This design was run with a modified .lib file in place of the original IHP SG13G2 PDK's. Gate delays, capacitances and power were changed (see the excerpt below), so these are not the results of the original IHP SG13G2. The PDK's .lef, .gds and wire RC files are unchanged.

===== src/rtl/tdm_pkg.sv =====
// Shared definitions for the TDM link: channel count, slot-index type and
// the receive framer state encoding.
package tdm_pkg;

  localparam int NCH   = 8;
  localparam int SEL_W = 3;

  typedef logic [SEL_W-1:0] slot_t;

  typedef enum logic {
    HUNT,
    LOCKED
  } state_t;

endpackage


===== src/rtl/tdm_slot_ctr.sv =====
// Enable-gated wrap-around slot counter with synchronous clear and
// load-to-1; usable on both the transmit and receive ends of the link.
module tdm_slot_ctr
  import tdm_pkg::*;
(
  input  logic  clk,
  input  logic  rst,
  input  logic  inc,
  input  logic  load1,
  input  logic  clr,
  output slot_t slot
);

  // Clear beats load; load beats increment.
  always_ff @(posedge clk or posedge rst) begin
    if (rst) begin
      slot <= '0;
    end else if (clr) begin
      slot <= '0;
    end else if (load1) begin
      slot <= slot_t'(1);
    end else if (inc) begin
      slot <= slot + slot_t'(1);
    end
  end

endmodule


===== src/rtl/tdm_demux8.sv =====
// 8-channel TDM receive demultiplexer: locks to the frame-sync marker,
// gathers one bit per slot and emits a registered parallel word per frame.
module tdm_demux8
  import tdm_pkg::*;
#(
  parameter int MISS_MAX = 2
) (
  input  logic             clk,
  input  logic             rst,
  input  logic             en,
  input  logic             sync,
  input  logic             din,
  output logic [NCH-1:0]   dout,
  output logic             valid,
  output logic [SEL_W-1:0] slot,
  output logic             locked,
  output logic             err
);

  localparam int    MISS_W    = $clog2(MISS_MAX + 1);
  localparam slot_t LAST_SLOT = slot_t'(NCH - 1);

  state_t            state_q, state_d;
  logic [NCH-1:0]    frame_buf_q, frame_buf_d;
  logic [NCH-1:0]    dout_q, dout_d;
  logic              valid_q, valid_d;
  logic              err_q, err_d;
  logic              nosync_q, nosync_d;
  logic [MISS_W-1:0] miss_q, miss_d;
  logic              ctr_inc, ctr_load1, ctr_clr;
  slot_t             slot_q;

  tdm_slot_ctr u_slot_ctr (
    .clk   (clk),
    .rst   (rst),
    .inc   (ctr_inc),
    .load1 (ctr_load1),
    .clr   (ctr_clr),
    .slot  (slot_q)
  );

  always_comb begin
    state_d     = state_q;
    frame_buf_d = frame_buf_q;
    dout_d      = dout_q;
    valid_d     = 1'b0;
    err_d       = 1'b0;
    nosync_d    = nosync_q;
    miss_d      = miss_q;
    ctr_inc     = 1'b0;
    ctr_load1   = 1'b0;
    ctr_clr     = 1'b0;

    if (en) begin
      case (state_q)
        HUNT: begin
          if (sync) begin
            state_d        = LOCKED;
            frame_buf_d    = '0;
            frame_buf_d[0] = din;
            ctr_load1      = 1'b1;
            miss_d         = '0;
            nosync_d       = 1'b0;
          end
        end
        LOCKED: begin
          if (sync && (slot_q != '0)) begin
            // Misplaced marker: abort the partial frame and restart at slot 1.
            err_d          = 1'b1;
            frame_buf_d    = '0;
            frame_buf_d[0] = din;
            ctr_load1      = 1'b1;
            miss_d         = '0;
            nosync_d       = 1'b0;
          end else begin
            frame_buf_d[slot_q] = din;
            ctr_inc             = 1'b1;
            if (slot_q == '0) begin
              nosync_d = ~sync;
              if (sync) begin
                miss_d = '0;
              end
            end
            if (slot_q == LAST_SLOT) begin
              dout_d  = {din, frame_buf_q[NCH-2:0]};
              valid_d = 1'b1;
              // Flywheel frames are delivered, but too many in a row drop lock.
              if (nosync_q) begin
                if ((int'(miss_q) + 1) >= MISS_MAX) begin
                  state_d = HUNT;
                  ctr_clr = 1'b1;
                  miss_d  = '0;
                end else begin
                  miss_d = miss_q + MISS_W'(1);
                end
              end
            end
          end
        end
        default: begin
          state_d = HUNT;
        end
      endcase
    end
  end

  always_ff @(posedge clk or posedge rst) begin
    if (rst) begin
      state_q     <= HUNT;
      frame_buf_q <= '0;
      dout_q      <= '0;
      valid_q     <= 1'b0;
      err_q       <= 1'b0;
      nosync_q    <= 1'b0;
      miss_q      <= '0;
    end else begin
      state_q     <= state_d;
      frame_buf_q <= frame_buf_d;
      dout_q      <= dout_d;
      valid_q     <= valid_d;
      err_q       <= err_d;
      nosync_q    <= nosync_d;
      miss_q      <= miss_d;
    end
  end

  assign dout   = dout_q;
  assign valid  = valid_q;
  assign err    = err_q;
  assign slot   = slot_q;
  assign locked = (state_q == LOCKED);

endmodule


===== config.mk =====
export PLATFORM = ihp-sg13g2
export DESIGN_NAME = tdm_demux8
export DESIGN_NICKNAME = d
export VERILOG_FILES = /design/src/rtl/tdm_pkg.sv /design/src/rtl/tdm_slot_ctr.sv /design/src/rtl/tdm_demux8.sv
export SDC_FILE = /design/constraint.sdc
export NUM_CORES = 1
export LEC_CHECK = 0
export BUFFER_PORTS_ARGS = -buffer_cell sg13g2_buf_4
export CORE_AREA = 20 20 83 86
export CTS_CLUSTER_DIAMETER = 40
export DETAILED_ROUTE_END_ITERATION = 16
export DIE_AREA = 0 0 103 106
export LIB_FILES = /design/modified/sg13g2_stdcell_typ_1p20V_25C.lib
export PLACE_DENSITY = 0.87
export SYNTH_ARGS = -nofsm -noshare
export SYNTH_HDL_FRONTEND = slang
export SYNTH_SLANG_ARGS = --single-unit

===== constraint.sdc =====
create_clock -name clk -period 2 [get_ports clk]
set_clock_uncertainty 0.1 [all_clocks]
set_input_delay 0.3 -clock clk [delete_from_list [all_inputs] [get_ports clk]]
set_output_delay 0.3 -clock clk [all_outputs]
set_load 0.01 [all_outputs]

===== ihp-sg13g2_excerpts/config.mk =====
# Some lines of ihp-sg13g2/config.mk
# The design's config.mk overrides what is set with ?=.
export DONT_USE_CELLS += \
sg13g2_lgcp_1 \
sg13g2_sighold \
sg13g2_slgcp_1 \
sg13g2_dfrbp_2
export IO_PLACER_V ?= Metal2
export IO_PLACER_H ?= Metal3
export MIN_ROUTING_LAYER    ?= Metal2
export MAX_ROUTING_LAYER    ?= Metal5

===== ihp-sg13g2_excerpts/tech.lef =====
# Some lines of ihp-sg13g2/lef/sg13g2_tech.lef
LAYER Metal2
  TYPE ROUTING ;
  DIRECTION VERTICAL ;
  PITCH 0.48 ;
  WIDTH 0.20 ;
END Metal2
LAYER Metal3
  TYPE ROUTING ;
  DIRECTION HORIZONTAL ;
  PITCH 0.42 ;
  WIDTH 0.20 ;
END Metal3
LAYER Metal4
  TYPE ROUTING ;
  DIRECTION VERTICAL ;
  PITCH 0.48 ;
  WIDTH 0.20 ;
END Metal4
LAYER Metal5
  TYPE ROUTING ;
  DIRECTION HORIZONTAL ;
  PITCH 0.42 ;
  WIDTH 0.20 ;
END Metal5
# Some lines of ihp-sg13g2/lef/sg13g2_stdcell.lef
SITE CoreSite
  CLASS CORE ;
  SIZE 0.48 BY 3.78 ;
END CoreSite

===== ihp-sg13g2_excerpts/setRC.tcl =====
# Some lines of ihp-sg13g2/setRC.tcl
# kohm/um and pF/um, for estimates until the routed wires are extracted.
set_layer_rc -layer Metal2 -resistance 2.53519E-03 -capacitance 1.69121E-04
set_layer_rc -layer Metal3 -resistance 1.54329E-03 -capacitance 1.82832E-04
set_layer_rc -layer Metal4 -resistance 6.31424E-04 -capacitance 1.66454E-04
set_layer_rc -layer Metal5 -resistance 6.84051E-04 -capacitance 8.57431E-05
set_wire_rc -signal -resistance 2.07259E-03 -capacitance 1.73072E-04
set_wire_rc -clock -resistance 2.48603E-03 -capacitance 1.44812E-04

===== ihp-sg13g2_excerpts/modified/cells.lib =====
/* Modified .lib (not the original IHP SG13G2 values) */
/* Excerpt of the modified library that the flow read. It holds, for a selection of cell families,
   the type with the most instances after synthesis of run 1. Some cells of the worst setup path
   after layout of run 1 are included. Delay tables are given for some arcs of that path, cut to the
   rows and columns near its slews and loads. The other tables are samples, cut to their first index
   points. Other cells, attributes and tables are omitted. */
/* /design/modified/sg13g2_stdcell_typ_1p20V_25C.lib (modified) */
library (sg13g2_stdcell_typ_1p20V_25C) {
  delay_model : table_lookup;
  capacitive_load_unit (1,pf);
  leakage_power_unit : "1pW";
  time_unit : "1ns";
  voltage_unit : "1V";
  nom_voltage : 1.2;
  power_lut_template (POWER_7x7ds1) {
    variable_1 : input_transition_time;
    variable_2 : total_output_net_capacitance;
  }
  lu_table_template (TIMING_DELAY_7x7ds1) {
    variable_1 : input_net_transition;
    variable_2 : total_output_net_capacitance;
  }
  power_lut_template (passive_POWER_7x1ds1) {
    variable_1 : input_transition_time;
  }
  cell (sg13g2_a21oi_1) {
    area : 9.072;
    cell_leakage_power : 112.187;
    pin (Y) {
      direction : "output";
      function : "!((A1*A2)+B1)";
      timing () {
        related_pin : "A1";
        timing_sense : negative_unate;
        timing_type : combinational;
        cell_rise (TIMING_DELAY_7x7ds1) {
          index_1 ("0.0186, 0.0966, 0.174");
          index_2 ("0.001, 0.0234, 0.039");
          values ( \
            "0.0379973, 0.144749, 0.217676", \
            "0.0588447, 0.171041, 0.244311", \
            "0.0702566, 0.193146, 0.267349" \
          );
        }
      }
    }
    pin (A1) {
      direction : "input";
      capacitance : 0.00226044;
      rise_capacitance : 0.00223944;
      fall_capacitance : 0.00228144;
    }
    pin (A2) {
      direction : "input";
      capacitance : 0.00228712;
      rise_capacitance : 0.00232187;
      fall_capacitance : 0.00225237;
    }
    pin (B1) {
      direction : "input";
      capacitance : 0.00215872;
      rise_capacitance : 0.0022116;
      fall_capacitance : 0.00210584;
    }
  }
  cell (sg13g2_and3_1) {
    area : 12.7008;
    cell_leakage_power : 109.996;
    pin (X) {
      direction : "output";
      function : "(A*B*C)";
      timing () {
        related_pin : "A";
        timing_sense : positive_unate;
        timing_type : combinational;
        cell_rise (TIMING_DELAY_7x7ds1) {
          index_1 ("0.0186, 0.0966");
          index_2 ("0.001, 0.0234, 0.039");
          values ( \
            "0.0539402, 0.0993048, 0.125683", \
            "0.07302, 0.118691, 0.145241" \
          );
        }
      }
    }
    pin (A) {
      direction : "input";
      capacitance : 0.00228215;
      rise_capacitance : 0.00227574;
      fall_capacitance : 0.00228855;
    }
    pin (B) {
      direction : "input";
      capacitance : 0.00226297;
      rise_capacitance : 0.00230088;
      fall_capacitance : 0.00222506;
    }
    pin (C) {
      direction : "input";
      capacitance : 0.00227023;
      rise_capacitance : 0.00231895;
      fall_capacitance : 0.00222151;
    }
  }
  cell (sg13g2_buf_1) {
    area : 7.2576;
    pin (X) {
      direction : "output";
      function : "A";
      timing () {
        related_pin : "A";
        timing_sense : positive_unate;
        timing_type : combinational;
        cell_rise (TIMING_DELAY_7x7ds1) {
          index_1 ("0.0186, 0.0966");
          index_2 ("0.001, 0.0234");
          values ( \
            "0.0452278, 0.104937", \
            "0.0755066, 0.135797" \
          );
        }
      }
    }
    pin (A) {
      direction : "input";
      capacitance : 0.00235393;
      rise_capacitance : 0.00238444;
      fall_capacitance : 0.00232341;
    }
  }
  cell (sg13g2_buf_4) {
    area : 14.5152;
    pin (X) {
      direction : "output";
      function : "A";
      timing () {
        related_pin : "A";
        timing_sense : positive_unate;
        timing_type : combinational;
        cell_rise (TIMING_DELAY_7x7ds1) {
          index_1 ("0.0186, 0.0966, 0.174");
          index_2 ("0.001, 0.0936");
          values ( \
            "0.0644851, 0.13329", \
            "0.102431, 0.172312", \
            "0.129283, 0.201414" \
          );
        }
      }
    }
    pin (A) {
      direction : "input";
      capacitance : 0.00385024;
      rise_capacitance : 0.00401357;
      fall_capacitance : 0.00368691;
    }
  }
  cell (sg13g2_buf_8) {
    area : 23.5872;
    cell_leakage_power : 581.86;
    pin (X) {
      direction : "output";
      function : "A";
    }
    pin (A) {
      direction : "input";
      capacitance : 0.00890841;
      rise_capacitance : 0.0090572;
      fall_capacitance : 0.00875963;
    }
  }
  cell (sg13g2_dfrbpq_1) {
    area : 48.9888;
    cell_leakage_power : 571.778;
    pin (Q) {
      direction : "output";
      function : "IQ";
      timing () {
        related_pin : "CLK";
        timing_sense : non_unate;
        timing_type : rising_edge;
        cell_rise (TIMING_DELAY_7x7ds1) {
          index_1 ("0.0186, 0.0966");
          index_2 ("0.001, 0.0234");
          values ( \
            "0.118797, 0.168383", \
            "0.147351, 0.197374" \
          );
        }
      }
    }
    pin (CLK) {
      direction : "input";
      capacitance : 0.00238192;
      rise_capacitance : 0.00255364;
      fall_capacitance : 0.00218159;
      internal_power () {
        rise_power (passive_POWER_7x1ds1) {
          index_1 ("0.0186, 0.0966, 0.174");
          values ( \
            "0.00916884, 0.00884821, 0.00887013" \
          );
        }
      }
    }
    pin (D) {
      direction : "input";
      capacitance : 0.00122087;
      rise_capacitance : 0.0012122;
      fall_capacitance : 0.00122956;
    }
    pin (RESET_B) {
      direction : "input";
      capacitance : 0.00437453;
      rise_capacitance : 0.00438307;
      fall_capacitance : 0.00436741;
    }
    ff (IQ,IQN) {
      clear : "RESET_B'";
      clocked_on : "CLK";
      next_state : "D";
    }
  }
  cell (sg13g2_inv_1) {
    area : 5.4432;
    cell_leakage_power : 56.7029;
    pin (Y) {
      direction : "output";
      function : "!(A)";
      timing () {
        related_pin : "A";
        timing_sense : negative_unate;
        timing_type : combinational;
        cell_rise (TIMING_DELAY_7x7ds1) {
          index_1 ("0.0186, 0.0966, 0.174");
          index_2 ("0.001, 0.0234");
          values ( \
            "0.0160405, 0.0662196", \
            "0.0310701, 0.0993556", \
            "0.0385783, 0.125603" \
          );
        }
      }
    }
    pin (A) {
      direction : "input";
      capacitance : 0.0026954;
      rise_capacitance : 0.00274405;
      fall_capacitance : 0.00264677;
    }
  }
  cell (sg13g2_mux2_1) {
    area : 18.144;
    cell_leakage_power : 285.753;
    pin (X) {
      direction : "output";
      function : "(!S*A0)+(S*A1)";
      timing () {
        related_pin : "A0";
        timing_sense : positive_unate;
        timing_type : combinational;
        cell_rise (TIMING_DELAY_7x7ds1) {
          index_1 ("0.0186, 0.0966, 0.174");
          index_2 ("0.001, 0.0234");
          values ( \
            "0.074652, 0.141382", \
            "0.108209, 0.175254", \
            "0.131045, 0.198933" \
          );
        }
      }
      internal_power () {
        related_pin : "S";
        rise_power (POWER_7x7ds1) {
          index_1 ("0.0186, 0.0966, 0.174");
          index_2 ("0.001, 0.0234, 0.039");
          values ( \
            "0.00526453, 0.00548527, 0.00550122", \
            "0.00521155, 0.0054211, 0.00545498", \
            "0.00519345, 0.00536194, 0.00539767" \
          );
        }
      }
    }
    pin (A0) {
      direction : "input";
      capacitance : 0.00264152;
      rise_capacitance : 0.00268186;
      fall_capacitance : 0.00260118;
    }
    pin (A1) {
      direction : "input";
      capacitance : 0.00274038;
      rise_capacitance : 0.00278056;
      fall_capacitance : 0.0027002;
    }
    pin (S) {
      direction : "input";
      capacitance : 0.00479779;
      rise_capacitance : 0.00484176;
      fall_capacitance : 0.00475383;
    }
  }
  cell (sg13g2_nand2_1) {
    area : 7.2576;
    cell_leakage_power : 54.4346;
    pin (Y) {
      direction : "output";
      function : "!(A*B)";
      timing () {
        related_pin : "A";
        timing_sense : negative_unate;
        timing_type : combinational;
        cell_rise (TIMING_DELAY_7x7ds1) {
          index_1 ("0.0186, 0.0966, 0.174");
          index_2 ("0.001, 0.0234");
          values ( \
            "0.0122677, 0.0469046", \
            "0.023601, 0.069937", \
            "0.0292568, 0.0881863" \
          );
        }
      }
    }
    pin (A) {
      direction : "input";
      capacitance : 0.00245304;
      rise_capacitance : 0.00248849;
      fall_capacitance : 0.00241759;
    }
    pin (B) {
      direction : "input";
      capacitance : 0.0025314;
      rise_capacitance : 0.00263163;
      fall_capacitance : 0.00243117;
    }
  }
  cell (sg13g2_nor3_1) {
    area : 9.072;
    cell_leakage_power : 51.3454;
    pin (Y) {
      direction : "output";
      function : "!(A+B+C)";
      timing () {
        related_pin : "A";
        timing_sense : negative_unate;
        timing_type : combinational;
        cell_rise (TIMING_DELAY_7x7ds1) {
          index_1 ("0.0186, 0.0966");
          index_2 ("0.001, 0.0234");
          values ( \
            "0.0475953, 0.170873", \
            "0.0634508, 0.18785" \
          );
        }
      }
    }
    pin (A) {
      direction : "input";
      capacitance : 0.00225823;
      rise_capacitance : 0.0022276;
      fall_capacitance : 0.00228886;
    }
    pin (B) {
      direction : "input";
      capacitance : 0.00226669;
      rise_capacitance : 0.00225949;
      fall_capacitance : 0.00227391;
    }
    pin (C) {
      direction : "input";
      capacitance : 0.00217407;
      rise_capacitance : 0.00223214;
      fall_capacitance : 0.002116;
    }
  }
  cell (sg13g2_o21ai_1) {
    area : 9.072;
    cell_leakage_power : 70.9184;
    pin (Y) {
      direction : "output";
      function : "!((A1+A2)*B1)";
      timing () {
        related_pin : "A1";
        timing_sense : negative_unate;
        timing_type : combinational;
        cell_rise (TIMING_DELAY_7x7ds1) {
          index_1 ("0.0186, 0.0966");
          index_2 ("0.001, 0.0234, 0.039");
          values ( \
            "0.0494627, 0.165484, 0.244928", \
            "0.0705577, 0.189464, 0.269117" \
          );
        }
      }
      internal_power () {
        related_pin : "B1";
        rise_power (POWER_7x7ds1) {
          index_1 ("0.0186, 0.0966, 0.174");
          index_2 ("0.001, 0.0234, 0.039");
          values ( \
            "0.0014327, 0.00186716, 0.00186071", \
            "0.00130295, 0.00166749, 0.00170045", \
            "0.00142839, 0.00154511, 0.00166046" \
          );
        }
      }
    }
    pin (A1) {
      direction : "input";
      capacitance : 0.00306811;
      rise_capacitance : 0.0031524;
      fall_capacitance : 0.00298382;
    }
    pin (A2) {
      direction : "input";
      capacitance : 0.00303995;
      rise_capacitance : 0.00321006;
      fall_capacitance : 0.00286983;
    }
    pin (B1) {
      direction : "input";
      capacitance : 0.00292076;
      rise_capacitance : 0.00300265;
      fall_capacitance : 0.00283887;
    }
  }
  cell (sg13g2_or3_1) {
    area : 12.7008;
    cell_leakage_power : 135.335;
    pin (X) {
      direction : "output";
      function : "(A+B+C)";
      timing () {
        related_pin : "A";
        timing_sense : positive_unate;
        timing_type : combinational;
        cell_rise (TIMING_DELAY_7x7ds1) {
          index_1 ("0.0186, 0.0966, 0.174");
          index_2 ("0.001, 0.0234, 0.039");
          values ( \
            "0.0387338, 0.0793182, 0.105544", \
            "0.0632652, 0.104086, 0.130288", \
            "0.0799434, 0.12142, 0.147599" \
          );
        }
      }
    }
    pin (A) {
      direction : "input";
      capacitance : 0.0025164;
      rise_capacitance : 0.00252667;
      fall_capacitance : 0.00250615;
    }
    pin (B) {
      direction : "input";
      capacitance : 0.0024518;
      rise_capacitance : 0.00248745;
      fall_capacitance : 0.00241615;
    }
    pin (C) {
      direction : "input";
      capacitance : 0.00233099;
      rise_capacitance : 0.00242441;
      fall_capacitance : 0.00223758;
    }
  }
}

# results with the modified .lib
== Word level (Yosys, flattened, before mapping) ==
Index checks and enable logic that the tools add are counted.

* Bitwise gates (word level): 3
* Multiply operators: 0
* Div/mod/pow operators: 0
* Add/sub/neg operators: 3
* Mux-type cells: 44
* Magnitude comparators: 3
* Reductions and logical operators: 8
* Shift-type cells: 0
* Equality and inequality tests: 3

{| class="wikitable"
|+ Operators with widths
! cell !! number
|-
| two-way mux 1 bit || 26
|-
| two-way mux 8 bit || 2
|-
| one-hot mux 8 bit (2 select lines) || 1
|-
| two-way mux 2 bit || 6
|-
| two-way mux 3 bit || 3
|-
| bitwise mux 8 bit || 1
|-
| one-hot mux 1 bit (2 select lines) || 3
|-
| nonzero test 3 bit || 2
|-
| less-than comparator 3 x 4 -> 1 bit, second input constant || 1
|-
| one-hot mux 2 bit (2 select lines) || 1
|-
| AND reduction 4 bit || 1
|-
| adder 2 x 1 -> 3 bit, second input constant || 1
|-
| adder 3 x 1 -> 3 bit, second input constant || 1
|-
| demux 1 bit (select 3 bit) || 1
|-
| equality test 3 bit, second input constant || 1
|-
| >= comparator 3 x 1 -> 1 bit, second input constant || 1
|-
| >= comparator 3 x 2 -> 1 bit, second input constant || 1
|-
| zero test 3 bit || 1
|-
| != test 3 x 1 -> 1 bit, second input constant || 1
|-
| NOT 1 bit || 3
|-
| AND reduction 3 bit || 1
|-
| adder 2 x 1 -> 2 bit, second input constant || 1
|-
| logical AND 1 bit || 2
|-
| != test 2 bit, second input constant || 1
|-
| AND reduction 2 bit || 1
|}

* RAM bits: 0
* Bits in latches: 0
* ROM bits: 0
* Output and inout bits: 14
* Register bits: 25
* Input bits: 5
* Memories: 0
* Logic and storage cells: 72

== Depth between registers and ports, before layout ==
Gate-level depths: netlist of run 1.

* Word-level depth: 9
* Depth in mapped cells: 6
* Mapped depth without buffers: 4

== Modules after synthesis ==
From an unflattened synthesis of run 1, not the netlist that was laid out.

* Cells, all modules: 95
* Area, all modules: 2006.7 µm²

{| class="wikitable"
|+ Modules (own cells, without submodules)
! module !! cells an instance !! area an instance (µm²) !! seq. area each (µm²) !! times used
|-
| tdm_demux8 || 82 || 1754.5 || 1028.8 || 1
|-
| tdm_slot_ctr || 13 || 252.2 || 147.0 || 1
|}

== Least setup slack after synthesis of run 1 ==
OpenSTA, ideal clock, no wires.

* Path type: input port to flip-flop
* Start: input port en
* End: register dout_q[0], in the netlist dout[0]
* Arrival time: 687 ps
* Stages on the path: 5
* Buffers on the path: 2
* Data required time: 1808 ps
* Path slack: 1121 ps
* Setup time: 92 ps
* Cells stage by stage: buf_8 nand3b_1 nor2b_2 buf_8 mux2_1

* Word-level cells in the longest chain between the ends: 1

{| class="wikitable"
|+ Ends and longest elaborated chain
! what !! line !! source
|-
| start: declaration || tdm_demux8.sv:10 || <nowiki>input logic en,</nowiki>
|-
| AND reduction 4 bit (no line) || -- ||
|-
| end signal: assignment || tdm_demux8.sv:119 || <nowiki>dout_q <= dout_d;</nowiki>
|-
| end: declaration || tdm_demux8.sv:25 || <nowiki>logic [NCH-1:0] dout_q, dout_d;</nowiki>
|}

No other way between the ends.
A chain may end at the register's enable or synchronous reset.

== Worst setup path in the final report of run 1 ==
* Start: register u_slot_ctr.slot[2]
* End: output port slot[2]

{| class="wikitable"
|+ RTL lines
! what !! line !! source
|-
| start: declaration || tdm_slot_ctr.sv:11 || <nowiki>output slot_t slot</nowiki>
|-
| start signal: assignment || tdm_slot_ctr.sv:21 || <nowiki>slot <= slot_t'(1);</nowiki>
|-
| start signal: assignment || tdm_slot_ctr.sv:23 || <nowiki>slot <= slot + slot_t'(1);</nowiki>
|-
| end: declaration || tdm_demux8.sv:15 || <nowiki>output logic [SEL_W-1:0] slot,</nowiki>
|}

No word-level cell between the ends.

== The excerpt's cells in the synthesized netlist of run 1 ==
{| class="wikitable"
|+ Cells by type
! cell type !! number !! total area (µm²)
|-
| dfrbpq_1 || 24 || 1175.7
|-
| o21ai_1 || 14 || 127.0
|-
| nand2_1 || 13 || 94.3
|-
| mux2_1 || 9 || 163.3
|-
| nor3_1 || 6 || 54.4
|-
| a21oi_1 || 5 || 45.4
|-
| or3_1 || 4 || 50.8
|-
| inv_1 || 4 || 21.8
|-
| buf_8 || 2 || 47.2
|-
| and3_1 || 2 || 25.4
|-
| other types (10) || 18 || 176.0
|-
| total || 101 || 1981.3
|}

== Cell delays on the worst setup path of the routed design of run 1 ==
Extracted parasitics: loads include the wires, and delays are computed at the effective capacitance, not at the whole load.

* Path type: flip-flop to output port
* Clock arrival at the launching flip-flop: 0.1793 ns

{| class="wikitable"
|+ Arc by arc
! cell type !! arc !! edge in and out !! wire delay to the input (ns) !! input transition (ns) !! fanout !! output load (pF) !! cell delay (ns) !! arrival at the output (ns)
|-
| dfrbpq_1 || CLK -> Q || rise -> rise || 0.0000 || 0.0579 || 7 || 0.0231 || 0.1820 || 0.3613
|-
| buf_1 || A -> X || rise -> rise || 0.0004 || 0.0761 || 5 || 0.0208 || 0.1205 || 0.4823
|-
| buf_4 || A -> X || rise -> rise || 0.0002 || 0.0841 || 1 || 0.0121 || 0.1047 || 0.5871
|}

* Arrival time: 0.5873 ns
* Data required time: 1.6000 ns
* Path slack: 1.0127 ns

# results with the modified .lib
==> impl_metrics.toml, run 1 <==
[placed_design]
dp_hpwl_um = 2500
place_area_sq_um = 2259
io_buffers = 18
pre_cts_ws_ps = 911.0
dp_cells = 126
gp_congestion = 0.4858

[clock_tree]
cts_htree_levels = 2
clk_latency_ps = 180
numCtsBuffers = 5
cts_setup_buffers = 0
cts_resized = 0
clkSlewWorstSetupHoldPaths_ps = 60
cts_tree = "built"
cts_hold_buf = 0
cts-root-buf = "buf_2"
clock-sinks = 24
clock_path_buffers = 2

[synth]
synth_nets = 106
avgSynthCellArea_sq_um = 19.62
synth_comb_area_leader = "simple AND/OR/NAND/NOR gates"
muxShareOfSynthArea = 0.08242
syn_inst = 101
synthesis.area_sq_um = 1981
synth_top_area_share = 0.5934
synth_compound_area_frac = 0.09982
ys_types = 20
synth.ff_latch_count = 24
ys_top_cells_by_area = "dfrbpq_1, mux2_1, o21ai_1"
synth_area_leader_cell = "dfrbpq_1"
ys_warn_count = 1
synth-xor-area-share = 0
seq_area_frac_synth = 0.5934
yosys.area_share.simple = 0.1850

[critical_path]
worst_ep_required_time_ps = 1600
path_cells = "buf_1 > buf_4"
crit_cells = 2
reg2reg_depth = 4
worstPathArrival_ps = 590
path_max_fanout = 7
start_kind = "flop"
critical-path-max-stage-delay_ps = 180
crit_family = "buffers and inverters"
cpMaxStageDelayCell = "dfrbpq_1"
crit_path_end_kind = "output port"
critPathBufInv = 2
path_class = "flop to output port"

[floorplanning]
die_area_sq_um = 10920
ios = 19
taps = 0
start_util = 0.5250
placementRows = 16
die_height_um = 106
die_x_um = 103
fp.coreArea_sq_um = 3774

[global_routing]
antenna_found_initial = 0
grtUsageTotal = 0.04450
grt_pass1_wl_um = 5248
grt_overflow = 0
grt_max_degree = 9
grt_pass1_vias = 826

[drt]
ant_nets = 0
drtIter0Drc = 120
wl_metal4_um = 50
drc_errors = 0
routed_via_density = 6.237
dr_wl_metal3_um = 1351
drt-total-wl_um = 3101
avgRoutedWirePerCell_um = 23.67
firstDrtPassIters = 4
drt-metal2-wl_um = 1699
vias = 817

[timing]
whs_ps = 99.50
tns_ps = 0
drv_fanout = 0
rsz0062_at_grt = "no"
period_minus_slack_ps = 987.3
setup_viol = 0
drv_slew = 0
worst_slew_pin_slew_ps = 193.3
relSlewSlack = 0.9229
finalCritPeriodShare = 0.4937
final_hold_viol_count = 0
fin_ws_ps = 1013
max_freq_ghz = 1.013

[job]
drv_cap = 0

[outcome]
status = "completed"

[min_path]
hold_path.class = "flop to flop"
holdPathStages = 1

[power_and_ir_drop]
leakagePower_nw = 104.0
ir_drop_uv = 2064
total_power_uw = 939.6
powerDensity_nw_per_um2 = 407.7

[layout]
diodes = 0
areaGrowthSynthToFinish_pct = 16.30
fin_area_sq_um = 2304
n_fill_cell = 197
fin_nets = 138
drive_above_1_share = 0.1908
post-route-util = 0.6106
stdcell_count = 131
[cells in the mapped netlist]
cell,n
nand3_1,5
buf_2,1
dfrbpq_1,24
nor3_1,6
a21oi_1,5
a21o_1,2
buf_8,2
nor2_1,3
mux2_1,9
nor2b_2,1
nand2b_1,2
inv_1,4
or3_1,4
or2_2,1
and3_1,2
o21ai_1,14
nand4_1,1
nand3b_1,1
or2_1,1
nand2_1,13
[flip-flops by register name, indices dropped and copies added, names as in the netlist]
signal and flops:
locked 1, err 1, nosync_q 1, u_slot_ctr.slot 3
valid 1, dout 8, miss_q 2, frame_buf_q 7
[final cells by class]
class / count / area, sq um / area share
sequential: 24 / 1176 / 0.5102
multi-input combinational: 70 / 727.6 / 0.3157
timing repair buffer: 28 / 333.9 / 0.1449
clock buffer: 5 / 45.36 / 0.01969
inverter: 4 / 21.77 / 0.009449
[cells in the final DEF (no fill, tap or decap), drive strengths merged, types with 3 or more instances in the layout]
master,count
dfrbpq,24
buf,33
mux2,9
nor3,6
o21ai,14
nand3,5
a21oi,5
inv,4
nor2,3
nand2,13
or3,4
[layer usage]
metal   up-vias  global-route usage  share of wire
Metal1      437                   -              -
Metal4        0                   0          0.016
Metal2      368              0.1205           0.55
Metal5        -                   0              0
Metal3       12             0.06583           0.44
[power by group]
part           switching (mW)  internal, mW
Combinational          0.0999        0.0673
Clock                  0.0868        0.0314
Sequential             0.0292         0.625
Total                   0.216         0.724
[worst paths after layout]
check	start	end	slack [ps]
setup / recovery	u_slot_ctr.slot[2]	slot[2]	1010
hold / removal	miss_q[1]	miss_q[1]	100
setup reg to reg	u_slot_ctr.slot[2]	dout[5]	1080
hold reg to reg	miss_q[1]	miss_q[1]	100
max in group asynchronous	rst	frame_buf_q[6]	1360
min in group asynchronous	rst	frame_buf_q[3]	210
[logic make-up (layout without fill, tap and decap cells)]
group           Yosys count  in the layout
buf+inv                   7             37
compound gates           21             21
flops                    24             24
mux                       9              9
simple gates             40             40
[worst reg2reg max path: stages (launching register included)]
cell and delay [ps]:
dfrbpq_1 180, and3_1 100, nor2b_2 80, buf_1 170, mux2_1 200
(Power assumes the default switching activity.)
==> inputs of run 2 (changes only) <==
--- a/config.mk
+++ b/config.mk
@@ -5,13 +5,14 @@
 export SDC_FILE = /design/constraint.sdc
 export NUM_CORES = 1
 export LEC_CHECK = 0
+export ABC_AREA = 1
 export BUFFER_PORTS_ARGS = -buffer_cell sg13g2_buf_4
-export CORE_AREA = 20 20 83 86
+export CORE_MARGIN = 20
+export CORE_UTILIZATION = 55
 export CTS_CLUSTER_DIAMETER = 40
 export DETAILED_ROUTE_END_ITERATION = 16
-export DIE_AREA = 0 0 103 106
 export LIB_FILES = /design/modified/sg13g2_stdcell_typ_1p20V_25C.lib
-export PLACE_DENSITY = 0.87
+export PLACE_DENSITY = 0.91
 export SYNTH_ARGS = -nofsm -noshare
 export SYNTH_HDL_FRONTEND = slang
 export SYNTH_SLANG_ARGS = --single-unit
==> constraint.sdc (replaced) <==
create_clock -name clk -period 0.95 [get_ports clk]
set_clock_uncertainty 0.1 [all_clocks]
set_input_delay 0.1425 -clock clk [delete_from_list [all_inputs] [get_ports clk]]
set_output_delay 0.1425 -clock clk [all_outputs]
set_load 0.01 [all_outputs]
# results with the modified .lib
==> run 2 against run 1 <==
Total power is 140% higher. Utilization rose by 10 points. First-iteration DRC count down 41%. Sequential share of layout area decreased by 4.0 points. Register-to-register slack worse by 940 ps. Count of clock-buffer cells in the layout is the same. Via count rose by 22%. Synthesized cell count increased by 45%. Largest power group unchanged.
==> impl_metrics.toml, run 2 <==
[outcome]
status = "completed"

[global_routing]
grt_overflow = 0
metal3_usage = 0.07421
antenna_found_initial = 0
grtUsageTotal = 0.05289
metal2_usage = 0.1472
grt_pass1_wl_um = 6127
use_metal4 = 0
grt_pass1_vias = 1010
grt_max_degree = 9
grt.busiest_layer = "Metal2"

[timing]
tns_ps = 0
drv_slew = 0
rsz0062_at_grt = "no"
drv_fanout = 0
setup_viol = 0
relSlewSlack = 0.9378
worst_slew_pin_slew_ps = 156.0
max_freq_ghz = 1.113
final_hold_viol_count = 0
period_minus_slack_ps = 898.8
finalCritPeriodShare = 0.9461
fin_ws_ps = 51.16

[critical_path]
worst_ep_required_time_ps = 930
r2r_end = "u_slot_ctr.slot[1]"
crit_family = "buffers and inverters"
start_kind = "input pin"
reg2reg_slack_ps = 140
cp-startpoint = "sync"
worstPathArrival_ps = 880
path_cells = "dlygate4sd3_1 > buf_4 > inv_1 > nand3_1 > buf_2 > o21ai_1"
cpMaxStageDelayCell = "dlygate4sd3_1"
reg2reg_depth = 7
path_max_fanout = 7
crit_cells = 6
crit_path_end_kind = "flop"
r2r-start = "u_slot_ctr.slot[0]"
critical-path-max-stage-delay_ps = 330
cp-endpoint = "dout[7]"
critPathBufInv = 4
path_class = "input pin to flop"

[synth]
synth_nets = 151
synth_top_area_share = 0.5524
synth_area_leader_cell = "dfrbpq_1"
synth_common_cells = "nand2_1, dfrbpq_1, nor2_1, inv_1, nand3_1"
ys_top_cells_by_area = "dfrbpq_1, nand2_1, nor2_1"
yosysMostFrequentCell = "nand2_1"
avgSynthCellArea_sq_um = 14.58
ys_warn_count = 1
synthesis.area_sq_um = 2128
seq_area_frac_synth = 0.5524
syn_inst = 146
ys_types = 15
synth_top_flop_cell = "dfrbpq_1"
synth.ff_latch_count = 24

[clock_tree]
clkSlewWorstSetupHoldPaths_ps = 60
clk_latency_ps = 170
cts_htree_levels = 2
cts-root-buf = "buf_2"
clock-sinks = 24
clock_path_buffers = 2
numCtsBuffers = 5
cts_setup_buffers = 0
cts_tree = "built"

[floorplanning]
ios = 19
placementRows = 15
die_area_sq_um = 10450
taps = 0
start_util = 0.6062
die_x_um = 102.2
fp.coreArea_sq_um = 3511
die_height_um = 102.2

[drt]
ant_nets = 0
drtIter0Drc = 71
drc_errors = 0
drt-total-wl_um = 3605
firstDrtPassIters = 4
routed_via_density = 5.650
avgRoutedWirePerCell_um = 20.37
vias = 1000

[power_and_ir_drop]
ir_drop_uv = 4753
powerDensity_nw_per_um2 = 915.5
leakagePower_nw = 75.83

[placed_design]
io_buffers = 18
gp_congestion = 0.4927
dp_hpwl_um = 2853
dp_cells = 169
pre_cts_ws_ps = 157.8

[layout]
areaGrowthSynthToFinish_pct = 17.56
n_fill_cell = 161
post-route-util = 0.7127
final_cell_mix = "nand2_1, dfrbpq_1, nor2_1, buf_4, inv_1"
regArea_sq_um = 1176
stdcell_count = 177
fin_nets = 184
diodes = 0
largest_reg_flops = 8
layout_commonest_cell = "nand2_1"
drive_above_1_share = 0.1864
multi_input_area_sq_um = 811.0

[job]
drv_cap = 0

[min_path]
hold_path.class = "input pin to flop"
==> run 2: final cells by class <==
class / count / share of cell area
Clock buffer: 5 / 0.01813
Sequential cell: 24 / 0.4699
Timing Repair Buffer: 28 / 0.1465
Multi-Input combinational cell: 102 / 0.3241
Inverter: 18 / 0.04133
==> run 2: what timing repair did <==
action,4_1_cts,5_1_grt
hold buffers,3,0
endpoints found under the hold margin,2,0
resized for setup,0,2
endpoints found under the setup margin,0,6
==> run 2: how the worst min path moves through the flow <==
| stage | from | endpoint | slack [ps] | cells past startpoint |
|---|---|---|---|---|
| floorplan | frame_buf_q[0] | frame_buf_q[0] | 80 | 2 |
| global placement | miss_q[1] | miss_q[1] | 80 | 1 |
| detailed placement | miss_q[1] | miss_q[1] | 90 | 1 |
| CTS | en | locked | 10 | 4 |
| global route | en | locked | 7 | 4 |
| finish | en | locked | 20 | 4 |
==> run 2: per-layer routing <==
metal,routed length [um],up-vias
Metal1,-,532
Metal2,2014,433
Metal3,1432,35
Metal4,158,0
Metal5,0,-
==> run 2: per-stage QoR <==
| step | instance area, sq um | hold WS, ps | power, mW |
|---|---|---|---|
| final | 2502 | 20.07 | 2.291 |
| after global routing | 2502 | 6.611 | 2.435 |
| after CTS | 2498 | 12.79 | 2.304 |
| after detailed placement | 2404 | 86.84 | 2.057 |
| after global placement | 2404 | 84.84 | 2.014 |
| after floorplan | 2128 | 77.42 | 1.796 |
==> run 2: worst min-delay path, cell delays in order <==
cell,delay (ps)
buf_4,70
nand2_1,30
nand2_1,20
nand2_1,20
==> run 2: report_power, final <==
part	switching (mW)	total, mW	internal (mW)
Sequential	0.115	1.51	1.40
Clock	0.177	0.244	0.0662
Combinational	0.321	0.536	0.215
Total	0.614	2.29	1.68
==> run 2: kinds of logic (layout without fill, tap and decap cells) <==
logic type             Yosys count  in the layout  synth area share
AND/OR/NAND/NOR                 93             93            0.3427
flip-flops                      24             24            0.5524
buffers and inverters           20             51           0.06650
AO/OA/AOI/OAI                    9              9           0.03836
==> inputs of run 3 (changes only) <==
--- a/config.mk
+++ b/config.mk
@@ -8,11 +8,11 @@
 export ABC_AREA = 1
 export BUFFER_PORTS_ARGS = -buffer_cell sg13g2_buf_4
 export CORE_MARGIN = 20
-export CORE_UTILIZATION = 55
+export CORE_UTILIZATION = 50
 export CTS_CLUSTER_DIAMETER = 40
 export DETAILED_ROUTE_END_ITERATION = 16
 export LIB_FILES = /design/modified/sg13g2_stdcell_typ_1p20V_25C.lib
-export PLACE_DENSITY = 0.91
+export PLACE_DENSITY = 0.88
 export SYNTH_ARGS = -nofsm -noshare
 export SYNTH_HDL_FRONTEND = slang
 export SYNTH_SLANG_ARGS = --single-unit
==> constraint.sdc (replaced) <==
create_clock -name clk -period 0.8 [get_ports clk]
set_clock_uncertainty 0.1 [all_clocks]
set_input_delay 0.12 -clock clk [delete_from_list [all_inputs] [get_ports clk]]
set_output_delay 0.12 -clock clk [all_outputs]
set_load 0.01 [all_outputs]
# results with the modified .lib
==> run 3 against run 2 <==
The flow now finishes with violations (negative hold slack). Via count fell by 4.7%. Utilization down 7.0 points. Hold slack worse by 58 ps. Clock power is 19% higher. Count of clock-buffer cells in the layout did not move. Sequential share of layout area is 0.050 points lower. First-iteration DRC count shrank 9.9%. Largest cell class unchanged. Largest power group unchanged. Highest routed layer unchanged.
==> impl_metrics.toml, run 3 (synthesis gave the netlist of run 2 again) <==
[critical_path]
r2r-start = "u_slot_ctr.slot[2]"
path_class = "input pin to flop"
r2r_end = "dout[3]"
path_max_fanout = 8
crit_family = "buffers and inverters"
reg2reg_depth = 5
reg2reg_slack_ps = 80
path_common_cell = "nand2_1"
path_cells = "buf_4 > dlygate4sd3_1 > nand2_1 > nand2_1 > nand2_2 > buf_8 > nor2b_1"
critPathBufInv = 3
worst_ep_required_time_ps = 790
critical-path-max-stage-delay_ps = 350
crit_path_end_kind = "flop"
start_kind = "input pin"
cpMaxStageDelayCell = "dlygate4sd3_1"
worstPathArrival_ps = 760

[timing]
period_minus_slack_ps = 773.0
drv_slew = 0
worst_slew_pin_slew_ps = 116.5
final_hold_viol_count = 2
rsz0062_at_grt = "no"
max_freq_ghz = 1.294
tns_ps = 0
setup_viol = 0
whs_ps = -38.31
drv_fanout = 0
relSlewSlack = 0.9535
finalCritPeriodShare = 0.9662

[floorplanning]
ios = 19
die_area_sq_um = 11080
fp.coreArea_sq_um = 3919
taps = 0
die_height_um = 105.2
start_util = 0.5431
die_x_um = 105.2
placementRows = 16

[global_routing]
grt_pass1_vias = 970
grt_overflow = 0
grt_pass1_wl_um = 5688
antenna_found_initial = 0
grt_max_degree = 9
grtUsageTotal = 0.04738

[drt]
vias = 953
drt-total-wl_um = 3312
dr_wl_metal3_um = 1427
ant_nets = 0
routed_via_density = 5.415
drc_errors = 0
avgRoutedWirePerCell_um = 18.82
firstDrtPassIters = 4
drt-metal2-wl_um = 1815
drtIter0Drc = 64
wl_metal4_um = 69

[layout]
areaGrowthSynthToFinish_pct = 18.41
layout_commonest_cell = "nand2_1"
fin_nets = 183
n_fill_cell = 209
post-route-util = 0.6431
fin_area_sq_um = 2520
drive_above_1_share = 0.2330
final_cell_mix = "nand2_1, dfrbpq_1, buf_4, nor2_1, inv_1"
largest_reg_flops = 8
diodes = 0

[min_path]
holdPathEnd = "err"
worstHoldStart = "en"
holdPathStages = 3
hold_path.class = "input pin to flop"

[outcome]
status = "complete, but fails checks"
violations = "negative hold slack"

[clock_tree]
clkSlewWorstSetupHoldPaths_ps = 60
cts_hold_buf = 2
numCtsBuffers = 5
clock_path_buffers = 2
cts_tree = "built"
cts-root-buf = "buf_2"
clk_latency_ps = 180
clock-sinks = 24
cts_htree_levels = 2

[job]
drv_cap = 0

[power_and_ir_drop]
leakagePower_nw = 97.92
total_power_mw = 2.728
ir_drop_uv = 8832
powerDensity_nw_per_um2 = 1082

[placed_design]
dp_hpwl_um = 2690
gp_congestion = 0.4978
place_area_sq_um = 2437
io_buffers = 18
-- run 3: cell count changes in the layout (fill, tap and decap cells not counted), sizes merged --
| cell | previous run | this run |
|---|---|---|
| dlygate4sd3 | 3 | 2 |
-- run 3: tightest hold or removal path: stages --
cell and delay (ps):
buf_4 60, nand2_2 20, nor2_1 20
-- run 3: power by group --
| part | switching [mW] | internal (mW) |
|---|---|---|
| clock | 0.213 | 0.0787 |
| combinational | 0.370 | 0.265 |
| sequential | 0.133 | 1.67 |
-- run 3: layer usage --
metal	vias up	track usage	share of wire
Metal5	-	0	0
Metal4	0	0	0.021
Metal3	12	0.07138	0.43
Metal2	418	0.1253	0.55
Metal1	523	-	-
-- run 3: what timing repair did --
item / 4_1_cts / 5_1_grt
setup buffers: 0 / 0
setup endpoints to repair: 1 / 9
gates resized for setup: 0 / 7
endpoints found under the hold margin: 4 / 3
-- run 3: area by class of cell --
type / instances / area, sq um / share of cell area
multi-input combinational: 102 / 811.0 / 0.3218
timing repair buffer: 27 / 377.4 / 0.1497
clock buffer: 5 / 45.36 / 0.01800
inverter: 18 / 103.4 / 0.04104
sequential: 24 / 1183 / 0.4694
-- run 3: worst max-delay path by stage --
| stage | end | slack (ps) | startpoint | cells after the start |
|---|---|---|---|---|
| 2_1_floorplan | dout[0] | 120 | u_slot_ctr.slot[2] | 6 |
| 3_3_place_gp | dout[1] | 100 | en | 6 |
| 3_5_place_dp | dout[3] | 60 | u_slot_ctr.slot[1] | 5 |
| 4_1_cts | slot[0] | 0.2 | u_slot_ctr.slot[0] | 2 |
| 5_1_grt | u_slot_ctr.slot[1] | 5 | sync | 7 |
| 6_report | u_slot_ctr.slot[1] | 30 | sync | 7 |
-- run 3: metrics by stage --
step / worst slack, ps / std cells
2_1_floorplan: 120.6 / 146
3_3_place_gp: 99.60 / 170
3_5_place_dp: 59.45 / 170
4_1_cts: 0.1550 / 176
5_1_grt: 5.298 / 176
6_report: 27.04 / 176
